## config.mk

```make
export PLATFORM = ihp-sg13g2
export DESIGN_NAME = fetch_unit
export DESIGN_NICKNAME = d
export VERILOG_FILES = /design/src/rtl/fetch_unit.sv
export SDC_FILE = /design/constraint.sdc
export NUM_CORES = 1
export LEC_CHECK = 0
export BUFFER_PORTS_ARGS = -buffer_cell sg13g2_buf_2
export CAP_MARGIN = 20
export CELL_PAD_IN_SITES_DETAIL_PLACEMENT = 1
export CELL_PAD_IN_SITES_GLOBAL_PLACEMENT = 1
export CORE_AREA = 35 35 230 233
export CTS_BUF_LIST = sg13g2_buf_8
export DETAILED_ROUTE_END_ITERATION = 16
export DIE_AREA = 0 0 265 268
export PLACE_DENSITY_LB_ADDON = 0.12
export SYNTH_ARGS = -nofsm -noshare
export SYNTH_HDL_FRONTEND = slang
export SYNTH_SLANG_ARGS = --single-unit
```

## constraint.sdc

```tcl
create_clock -name clk -period 1.9 [get_ports clk]
set_clock_uncertainty 0.05 [all_clocks]
set_input_delay 0.19 -clock clk [delete_from_list [all_inputs] [get_ports clk]]
set_output_delay 0.19 -clock clk [all_outputs]
set_load 0.02 [all_outputs]
```

## src/rtl/fetch_unit.sv

```systemverilog
// fetch_unit: instruction-fetch stage feeding the decoder.
// Holds the PC, issues one 32-bit fetch at a time on a req/resp bus and presents
// the fetched word to the decoder with valid/ready. Execute may redirect the PC at
// any time; a response already in flight for the old PC is tracked by drop_q and
// thrown away when it arrives.
//
// Optional feature macro: FETCH_MISALIGN_TRAP_EN
//   defined   : a redirect to a target with bits [1:0] != 0 parks fetch in FAULT
//               with fetch_fault=1 until an aligned redirect or reset.
//   undefined : redirect targets are forced word-aligned, FAULT is unreachable and
//               fetch_fault is tied low.
//
// state | meaning
// ------+-------------------------------------------------------------
// IDLE  | one-cycle settle after reset, no request
// REQ   | request for pc driven on the bus, waiting for ireq_ready
// WAIT  | request accepted, waiting for its response
// HOLD  | instruction presented to decoder, waiting for inst_ready
// FAULT | misaligned redirect trapped, fetch stalled (trap build only)

module fetch_unit #(
  parameter int              XLEN     = 64,
  parameter logic [XLEN-1:0] RESET_PC = XLEN'(64'h8000_0000),
  parameter logic [31:0]     NOP_INST = 32'h0000_0013
) (
  input  logic            clk,
  input  logic            reset,
  output logic            ireq_valid,
  output logic [XLEN-1:0] ireq_addr,
  input  logic            ireq_ready,
  input  logic            iresp_valid,
  input  logic [31:0]     iresp_data,
  output logic            inst_valid,
  output logic [31:0]     inst,
  output logic [XLEN-1:0] inst_pc,
  input  logic            inst_ready,
  input  logic            redirect_valid,
  input  logic [XLEN-1:0] redirect_pc,
  output logic            fetch_fault
);

  typedef enum logic [2:0] {
    S_IDLE  = 3'd0,
    S_REQ   = 3'd1,
    S_WAIT  = 3'd2,
    S_HOLD  = 3'd3,
    S_FAULT = 3'd4
  } state_e;

  state_e          state_q;
  logic [XLEN-1:0] pc_q;
  logic            drop_q;
  logic            inst_valid_q;
  logic [31:0]     inst_q;
  logic [XLEN-1:0] inst_pc_q;

  logic [XLEN-1:0] redir_tgt_d;
  logic [XLEN-1:0] pc_inc_d;
  logic            redir_misaligned_d;

`ifdef FETCH_MISALIGN_TRAP_EN
  logic            fault_q;
`endif

  // Redirect target and sequential PC; the alignment treatment depends on the build.
  always_comb begin
    redir_tgt_d        = redirect_pc;
    redir_misaligned_d = 1'b0;
`ifdef FETCH_MISALIGN_TRAP_EN
    redir_misaligned_d = (redirect_pc[1:0] != 2'b00);
`else
    redir_tgt_d[1:0]   = 2'b00;
`endif
    pc_inc_d = pc_q + XLEN'(4);
  end

  // Fetch FSM; redirect outranks every other event in the same cycle.
  always_ff @(posedge clk) begin
    if (reset) begin
      state_q      <= S_IDLE;
      pc_q         <= RESET_PC;
      drop_q       <= 1'b0;
      inst_valid_q <= 1'b0;
      inst_q       <= NOP_INST;
      inst_pc_q    <= '0;
`ifdef FETCH_MISALIGN_TRAP_EN
      fault_q      <= 1'b0;
`endif
    end else if (redirect_valid) begin
      pc_q         <= redir_tgt_d;
      inst_valid_q <= 1'b0;
      inst_q       <= NOP_INST;
      // Outstanding-request bookkeeping is the same whether or not the target traps.
      case (state_q)
        S_REQ: begin
          if (ireq_ready) begin
            // The old-pc request is accepted this very cycle, so its response is stale.
            state_q <= S_WAIT;
            drop_q  <= 1'b1;
          end else begin
            state_q <= S_REQ;
          end
        end
        S_WAIT: begin
          if (iresp_valid) begin
            drop_q  <= 1'b0;
            state_q <= S_REQ;
          end else begin
            drop_q  <= 1'b1;
            state_q <= S_WAIT;
          end
        end
        S_FAULT: begin
          if (iresp_valid && drop_q) begin
            drop_q <= 1'b0;
          end
          state_q <= S_REQ;
        end
        default: state_q <= S_REQ;
      endcase
`ifdef FETCH_MISALIGN_TRAP_EN
      fault_q <= redir_misaligned_d;
      if (redir_misaligned_d) begin
        state_q <= S_FAULT;
      end
`endif
    end else begin
      case (state_q)
        S_IDLE: state_q <= S_REQ;
        S_REQ: begin
          if (ireq_ready) begin
            state_q <= S_WAIT;
          end
        end
        S_WAIT: begin
          if (iresp_valid) begin
            if (drop_q) begin
              drop_q  <= 1'b0;
              state_q <= S_REQ;
            end else begin
              inst_q       <= iresp_data;
              inst_pc_q    <= pc_q;
              inst_valid_q <= 1'b1;
              pc_q         <= pc_inc_d;
              state_q      <= S_HOLD;
            end
          end
        end
        S_HOLD: begin
          if (inst_ready) begin
            inst_valid_q <= 1'b0;
            inst_q       <= NOP_INST;
            state_q      <= S_REQ;
          end
        end
        S_FAULT: begin
          // A stale response may still land while parked; retire it here so the
          // first fetch after leaving FAULT is not mistaken for it.
          if (iresp_valid && drop_q) begin
            drop_q <= 1'b0;
          end
        end
        default: state_q <= S_IDLE;
      endcase
    end
  end

  // Outputs are direct decodes of registered state.
  assign ireq_valid = (state_q == S_REQ);
  assign ireq_addr  = pc_q;
  assign inst_valid = inst_valid_q;
  assign inst       = inst_q;
  assign inst_pc    = inst_pc_q;

`ifdef FETCH_MISALIGN_TRAP_EN
  assign fetch_fault = fault_q;
`else
  assign fetch_fault = 1'b0;
`endif

  // redir_misaligned_d only steers the FSM in the trap build.
  logic unused_d;
  assign unused_d = redir_misaligned_d;

endmodule

```

==> impl_metrics.yaml, run 1 <==
run_status:
  status: "finished, violations left"
  violations: "max-fanout violations"
clock_network:
  clk_path_buf_depth: 3
  clk_latency_ns: 0.31
  clkTransAtPathRegs_ns: 0.03
  numCtsBuffers: 49
  clockRootBuffer: "buf_8"
  cts_tree: "built"
  cts_sinks: 160
  htreeDepth: 5
final_layout:
  drive_gt1_share_pct: 22.3
  num_antenna_cells: 0
  fillers: 2664
  syn_to_final_growth_pct: 33.6
  nets: 1562
global_route:
  grt_use_total_pct: 8.55
  grt_pass1_wl_um: 68300
  grt_pass1_vias: 8859
  grt_start_max_net_pins: 17
  gr-total-overflow: 0
  antenna_found_initial: 0
die:
  dieArea_sq_um: 71000
  num_io_pins: 265
  die_h_um: 268
  taps: 0
  num_rows: 51
  coreArea_sq_um: 37600
  start_util_pct: 40.0
  die_width_um: 265
route:
  wl_metal3_um: 22000
  dr_wl_metal4_um: 825
  vias_per_cell: 5.61
  wire_per_inst_um: 32.4
  drt-pass1-iter-count: 4
  route.detailed.drc: 0
  routed_wl_um: 47300
  vias: 8183
  antenna_left: 0
  first_iter_violations: 438
  metal2Wirelength_um: 24400
worst_setup_path:
  path_max_fanout: 8
  startpoint_type: "flip-flop"
  cp-end-kind: "flip-flop"
  critPathKind: "flip-flop to flip-flop"
  crit_start: "ireq_addr[20]$_SDFFE_PP0P_"
  reg2reg_from: "ireq_addr[20]$_SDFFE_PP0P_"
  arrival_ns: 1.84
  cp.required_ns: 2.02
sta:
  tns_ns: 0
  worst_pin_slew_ns: 0.395
  setup_viol: 0
  period_share_pct: 90.7
  slew_headroom_pct: 84.2
  rsz0062_at_grt: "false"
  hold_viol: 0
  fin_crit_ns: 1.72
  drv_fanout: 1
  max_freq_mhz: 580
  finalMaxSlewViolations: 0
  hold_ws_ns: 0.0215
synthesis:
  synth_area_leaders: "dfrbpq_1 (52%), nand2_1 (8.3%), a21oi_1 (7.3%)"
  synth-warning-count: 1
  synth_area_sq_um: 15000
  ys_types: 34
  synthFlopType: "dfrbpq_1"
  yosys.cell_count.top_type: "nand2_1"
  syn-instance-count: 943
  ys_seq_elements: 160
  synth-seq-area-share_pct: 52.1
  synth.avg_cell_area_sq_um: 15.9
  yosysTopAreaCellShare_pct: 52.1
  yosys.area.top_type: "dfrbpq_1"
  netlist_top_cells_count: "nand2_1 (171), dfrbpq_1 (160), a21oi_1 (121), buf_1 (65), nor2_1 (59)"
worst_hold_path:
  hold_class: "input pin to flip-flop"
  hold_path.startpoint: "redirect_pc[27]"
power_and_ir_drop:
  vdd_drop_max_mv: 16.2
  p_leak_nw: 1050
  total_power_mw: 8.30
  p_per_area_nw_per_um2: 413
flow_run:
  cap_violations: 0
place:
  gp_congestion: 0.577
  dpl.hpwl_um: 38500
  portBuffers: 257
critical path: stages, from the launching register on:
cell and delay, ns:
dfrbpq_1 0.24, nand4_1 0.21, or4_1 0.38, nor3_2 0.27, buf_2 0.20, a21oi_1 0.09
nor4_1 0.14
cell type report:
class | instances | area (sq um) | share of cell area (%)
Inverter | 20 | 109 | 0.542
Tie cell | 165 | 1200 | 5.96
Sequential cell | 160 | 7840 | 39.0
Timing Repair Buffer | 395 | 3510 | 17.5
Multi-Input combinational cell | 669 | 6280 | 31.3
Clock buffer | 49 | 1160 | 5.75
repair_timing:
item	CTS	global route
setup endpoints to repair	0	1
hold buffers	15	2
gates resized for setup	0	0
setup buffers	0	2
endpoints found under the hold margin	15	2
cell usage in the layout (no fill, tap or decap), types with 19 or more instances in the layout:
cell      Yosys  layout
buf_2        20     266
nand2_1     171     171
dfrbpq_1    160     160
tiehi         1     160
a21oi_1     121     121
buf_1        65     111
nor2_1       59      59
buf_8         4      49
o21ai_1      42      42
nor4_1       40      40
a22oi_1      37      37
nand3_1      33      33
nor3_1       23      23
and4_1       22      22
inv_1        20      20
xnor2_1      20      20
nand4_1      19      19
per-stage QoR:
| step | utilization (%) | cells | setup slack [ns] | instance area (sq um) |
|---|---|---|---|---|
| global placement | 49.6 | 1390 | 0.217 | 18600 |
| global route | 53.5 | 1458 | 0.00413 | 20100 |
| CTS | 53.3 | 1454 | 0.163 | 20000 |
| detailed placement | 49.6 | 1390 | 0.168 | 18600 |
| finish | 53.5 | 1458 | 0.177 | 20100 |
| floorplan | - | 1106 | 0.381 | 16200 |
final timing paths:
check                          endpoint  slack, ns  cells after the start
min          ireq_addr[27]$_SDFFE_PP0P_       0.02                      3
max          ireq_addr[53]$_SDFFE_PP0P_       0.18                      6
max reg2reg  ireq_addr[53]$_SDFFE_PP0P_       0.18                      6
min reg2reg    inst_pc[15]$_SDFFE_PP0P_       0.24                      2
where the power goes:
group	internal, mW	total [mW]	switching, mW
Clock	1.89	2.95	1.06
Sequential	4.67	4.76	0.0897
Combinational	0.227	0.590	0.363
kinds of logic after synthesis:
| family | count (synthesis) | synth area share (%) |
|---|---|---|
| xor+xnor | 28 | 2.70 |
| other cells | 2 | 0.0965 |
| simple gates | 430 | 25.5 |
| flops | 160 | 52.1 |
| mux | 1 | 0.121 |
| compound gates | 210 | 13.4 |
| buf+inv | 112 | 5.99 |
routing by layer:
layer / GRT usage [%] / part of all wire, % / up-vias
Metal1: - / - / 4287
Metal2: 20.2 / 52 / 3802
Metal3: 14.3 / 47 / 94
Metal4: 0.202 / 1.7 / 0
Metal5: 0 / 0 / -
state kept, by name, summed over array words and instances, names as in the netlist:
name        count
inst_valid      1
ireq_addr      62
inst_pc        62
inst           32
state_q         2
drop_q          1
(Power assumes the default switching activity.)
==> inputs of run 2 (changes only) <==
- CTS_BUF_LIST: sg13g2_buf_8 -> sg13g2_buf_16
==> run 2 against run 1 <==
Effect of this change:
- the flow still finishes with violations (max-fanout violations)
- die area is the same
- setup slack worse by 0.042 ns
- routed wire length is 2.1% higher
- sequential cell count is the same
- sequential power about the same
- critical endpoint is now ireq_addr[39]$_SDFFE_PP0P_
- non-clock buffer count down 3
- combinational power hardly changed
- worst hold slack better by 0.011 ns
- final cell count is 0.21% lower
- via count rose by 1.7%
- first-iteration DRC count down 8.2%
==> impl_metrics.yaml, run 2 (synthesis results as in run 1) <==
sta:
  max_freq_mhz: 566
  rsz0062_at_grt: "false"
  worst_pin_slew_ns: 0.388
  hold_viol: 0
  fin_crit_ns: 1.77
  setup_viol: 0
  drv_fanout: 1
  slew_headroom_pct: 84.5
  period_share_pct: 92.9
  hold_ws_ns: 0.0325
  tns_ns: 0
  finalMaxSlewViolations: 0
worst_setup_path:
  worst-r2r-cell-count: 6
  critPathKind: "flip-flop to flip-flop"
  arrival_ns: 1.87
  r2r_setup_slack_ns: 0.13
  r2r-end: "ireq_addr[39]$_SDFFE_PP0P_"
  reg2reg_from: "ireq_addr[20]$_SDFFE_PP0P_"
  path_max_fanout: 8
  startpoint_type: "flip-flop"
  cp.required_ns: 2.00
  cp-end-kind: "flip-flop"
place:
  gp_congestion: 0.577
  dpl.hpwl_um: 38500
  placed_area_sq_um: 18600
  portBuffers: 257
worst_hold_path:
  min_path_cells: 3
  hold_class: "input pin to flip-flop"
  hold_path.startpoint: "redirect_pc[48]"
  min_to: "ireq_addr[48]$_SDFFE_PP0P_"
clock_network:
  clk_path_buf_depth: 3
  numCtsBuffers: 49
  clk_latency_ns: 0.30
  clockRootBuffer: "buf_16"
  postCtsResizedCells: 0
  clkTransAtPathRegs_ns: 0.02
  cts_tree: "built"
  htreeDepth: 5
  cts_sinks: 160
route:
  antenna_left: 0
  vias: 8319
  routed_wl_um: 48300
  first_iter_violations: 402
  route.detailed.drc: 0
  vias_per_cell: 5.72
  drt-pass1-iter-count: 5
  wire_per_inst_um: 33.2
global_route:
  grt_pass1_wl_um: 69400
  grt_pass1_vias: 8867
  grt_start_max_net_pins: 17
  antenna_found_initial: 0
  grt_use_total_pct: 8.69
  gr-total-overflow: 0
run_status:
  status: "finished, violations left"
  violations: "max-fanout violations"
die:
  die_h_um: 268
  dieArea_sq_um: 71000
  num_io_pins: 265
  taps: 0
  die_width_um: 265
  coreArea_sq_um: 37600
  start_util_pct: 40.0
  num_rows: 51
final_layout:
  nets: 1559
  syn_to_final_growth_pct: 40.4
  drive_gt1_share_pct: 22.4
  mostFrequentLayoutCells: "buf_2 (266), nand2_1 (171), dfrbpq_1 (160), tiehi (160), a21oi_1 (121)"
  final_common_cell: "buf_2"
  final_cell_area_sq_um: 21100
  num_antenna_cells: 0
  fin_util_pct: 56.2
power_and_ir_drop:
  total_power_mw: 10.5
  p_leak_nw: 1020
  vdd_drop_max_mv: 10.7
  p_per_area_nw_per_um2: 496
flow_run:
  cap_violations: 0
run 2: where the power goes:
part | internal (mW) | total, mW | switching (mW)
Sequential | 4.68 | 4.77 | 0.0912
Combinational | 0.221 | 0.587 | 0.366
Clock | 3.73 | 5.11 | 1.38
Total | 8.63 | 10.5 | 1.84
run 2: final cells by class:
class / instances / area, sq um
fill: 2583 / 16500
sequential: 160 / 7840
multi-input combinational: 669 / 6280
timing repair buffer: 392 / 3460
clock buffer: 49 / 2220
tie: 165 / 1200
inverter: 20 / 109
run 2: repair_timing:
item	CTS	global route
setup buffers	0	4
endpoints found under the setup margin	0	7
hold buffers	5	7
hold endpoints to repair	5	7
run 2: worst max path at each step:
stage | endpoint | depth (start not counted) | startpoint
finish | ireq_addr[39]$_SDFFE_PP0P_ | 6 | ireq_addr[20]$_SDFFE_PP0P_
global route | ireq_addr[39]$_SDFFE_PP0P_ | 6 | ireq_addr[22]$_SDFFE_PP0P_
CTS | ireq_addr[53]$_SDFFE_PP0P_ | 6 | ireq_addr[20]$_SDFFE_PP0P_
detailed placement | ireq_addr[53]$_SDFFE_PP0P_ | 6 | ireq_addr[20]$_SDFFE_PP0P_
global placement | ireq_addr[52]$_SDFFE_PP0P_ | 6 | ireq_addr[19]$_SDFFE_PP0P_
floorplan | ireq_addr[41]$_SDFFE_PP0P_ | 8 | ireq_addr[22]$_SDFFE_PP0P_
run 2: critical path, cell delays in order, from the launching register on:
cell,delay (ns)
dfrbpq_1,0.24
nand4_1,0.22
or4_1,0.38
nor4_2,0.29
buf_2,0.20
and4_1,0.19
nor4_2,0.04
run 2: stage by stage:
stage          setup slack (ns)  std cells
2_1_floorplan             0.381       1106
3_3_place_gp              0.217       1390
3_5_place_dp              0.168       1390
4_1_cts                   0.159       1444
5_1_grt                  0.0173       1455
6_report                  0.134       1455
run 2: metal layers:
metal | track usage (%) | wire length, um
Metal3 | 14.4 | 22300
Metal4 | 0.220 | 716
Metal2 | 20.7 | 25300
Metal5 | 0 | 0
==> inputs of run 3 (changes only) <==
==> constraint.sdc (replaced) <==
create_clock -name clk -period 1.9 [get_ports clk]
set_clock_uncertainty 0.05 [all_clocks]
set_input_delay 0 -clock clk [delete_from_list [all_inputs] [get_ports clk]]
set_output_delay 0 -clock clk [all_outputs]
set_load 0.02 [all_outputs]
==> run 3 against run 2 <==
Effect of this change:
- the flow still finishes with violations (max-fanout violations)
- power increased by 1.8%
- combinational power increased by 24%
- routed wire length increased by 8.0%
- sequential cell count unchanged
- sequential power about the same
- setup slack improved by 0.0091 ns
- maximum frequency increased by 0.52%
- register-to-register slack about the same
- clock-buffer cell count unchanged
- clock power increased by 1%
- critical path type unchanged
- largest power group unchanged
- highest routed layer unchanged
==> impl_metrics.yaml, run 3 (synthesis results as in run 1) <==
sta:
  rsz0062_at_grt: "true"
  max_freq_mhz: 569
  worst_pin_slew_ns: 0.352
  slew_headroom_pct: 86.0
  fin_crit_ns: 1.76
  period_share_pct: 92.4
  hold_viol: 0
  drv_fanout: 1
  finalMaxSlewViolations: 0
  setup_viol: 0
  tns_ns: 0
place:
  portBuffers: 257
  gp_congestion: 0.579
  placed_cells: 1389
  dpl.hpwl_um: 38300
route:
  metal2Wirelength_um: 28200
  vias_per_cell: 5.69
  route.detailed.drc: 0
  dr_wl_metal4_um: 1030
  drt-pass1-iter-count: 4
  wire_per_inst_um: 33.9
  first_iter_violations: 491
  dr.max_layer_used: "Metal4"
  routed_wl_um: 52100
  vias: 8753
  wl_metal3_um: 22900
  antenna_left: 0
power_and_ir_drop:
  seq_power_share_pct: 44.7
  pwr-share-comb_pct: 6.8
  p_leak_nw: 958
  p_sw_share_pct: 18.1
  net-switching-power_mw: 1.93
  vdd_drop_max_mv: 18.0
  intPower_mw: 8.73
  clkPwrFrac_pct: 48.5
  total_power_mw: 10.7
  p_per_area_nw_per_um2: 473
die:
  coreArea_sq_um: 37600
  start_util_pct: 40.0
  num_io_pins: 265
  die_h_um: 268
  taps: 0
  die_width_um: 265
  num_rows: 51
  dieArea_sq_um: 71000
flow_run:
  cap_violations: 0
run_status:
  status: "finished, violations left"
  violations: "max-fanout violations"
worst_setup_path:
  r2r-end: "ireq_addr[56]$_SDFFE_PP0P_"
  arrival_ns: 1.84
  path_max_fanout: 8
  cp.required_ns: 1.99
  critPathKind: "flip-flop to flip-flop"
  startpoint_type: "flip-flop"
  cp-end-kind: "flip-flop"
  worst-r2r-cell-count: 6
  r2r_setup_slack_ns: 0.14
  reg2reg_from: "ireq_addr[21]$_SDFFE_PP0P_"
worst_hold_path:
  min_path_cells: 4
  min_to: "ireq_addr[37]$_SDFFE_PP0P_"
  hold_class: "input pin to flip-flop"
  hold_path.startpoint: "redirect_valid"
final_layout:
  stdcell_count: 1539
  num_antenna_cells: 0
  mostFrequentLayoutCells: "buf_2 (263), nand2_1 (171), dfrbpq_1 (160), tiehi (160), a21oi_1 (121)"
  final_common_cell: "buf_2"
  syn_to_final_growth_pct: 50.0
  drive_gt1_share_pct: 21.1
  nets: 1643
clock_network:
  numCtsBuffers: 49
  cts_tree: "built"
  clk_path_buf_depth: 3
  clkTransAtPathRegs_ns: 0.02
  clk_latency_ns: 0.31
  cts_sinks: 160
  htreeDepth: 5
  postCtsSetupRepairBufs: 0
  clockRootBuffer: "buf_16"
global_route:
  grt_use_total_pct: 9.43
  grt_pass1_wl_um: 75100
  grt_start_max_net_pins: 17
  grt_pass1_vias: 9256
  gr-total-overflow: 0
  antenna_found_initial: 0
[run 3: cell count changes in the layout (fill, tap and decap cells not counted)]
cell           previous run  this run
buf_1                   112       109
buf_2                   266       263
dlygate4sd3_1            12       101
nor4_2                    4         5
nor4_1                   40        39
buf_8                     1         2
[run 3: area by class of cell]
type                            instances  area [sq um]
Multi-Input combinational cell        669          6290
Clock buffer                           49          2220
Timing Repair Buffer                  476          4890
Inverter                               20           109
Tie cell                              165          1200
Sequential cell                       160          7840
Fill cell                            2458         15000
[run 3: stage by stage]
stage | utilization (%) | cell area [sq um] | worst slack, ns | hold WS [ns]
after floorplan | - | 16200 | 0.381 | 0.0456
after global placement | 49.7 | 18700 | 0.187 | 0.116
after detailed placement | 49.7 | 18700 | 0.137 | 0.125
after CTS | 60.0 | 22500 | 0.119 | 0.0520
after global routing | 60.0 | 22500 | 0.0000335 | 0.0745
final | 60.0 | 22500 | 0.143 | 0.0547
[run 3: critical path, cell delays in order (launching register included)]
cell,delay (ns)
dfrbpq_1,0.23
nand4_1,0.21
or4_1,0.38
nor3_2,0.33
buf_8,0.17
a21oi_1,0.06
nor4_1,0.17
[run 3: worst max path at each step]
stage / startpoint / end / slack (ns) / cells past startpoint
2_1_floorplan: ireq_addr[22]$_SDFFE_PP0P_ / ireq_addr[41]$_SDFFE_PP0P_ / 0.38 / 8
3_3_place_gp: ireq_addr[19]$_SDFFE_PP0P_ / ireq_addr[61]$_SDFFE_PP0P_ / 0.19 / 6
3_5_place_dp: ireq_addr[20]$_SDFFE_PP0P_ / ireq_addr[56]$_SDFFE_PP0P_ / 0.14 / 6
4_1_cts: ireq_addr[20]$_SDFFE_PP0P_ / ireq_addr[56]$_SDFFE_PP0P_ / 0.12 / 6
5_1_grt: ireq_addr[4]$_SDFFE_PP0P_ / ireq_addr[23]$_SDFFE_PP0P_ / 0.00003 / 6
6_report: ireq_addr[21]$_SDFFE_PP0P_ / ireq_addr[56]$_SDFFE_PP0P_ / 0.14 / 6
[run 3: layer usage]
| layer | vias up | GRT usage [%] |
|---|---|---|
| Metal1 | 4444 | - |
| Metal2 | 4170 | 23.5 |
| Metal3 | 139 | 14.8 |
| Metal4 | 0 | 0.255 |
| Metal5 | - | 0 |
[run 3: timing repair]
action	in CTS	in global routing
hold buffers	101	0
hold endpoints to repair	100	0
gates resized for setup	0	1
setup endpoints to repair	0	1
[run 3: power groups by stage]
stage          clock [mW]  combinational [mW]  sequential (mW)
6_report             5.17               0.725             4.77
5_1_grt              5.36               0.792             4.78
4_1_cts              5.18               0.711             4.77
3_5_place_dp            0               0.566             4.80
3_3_place_gp            0               0.560             4.79
2_1_floorplan           0               0.264             4.82
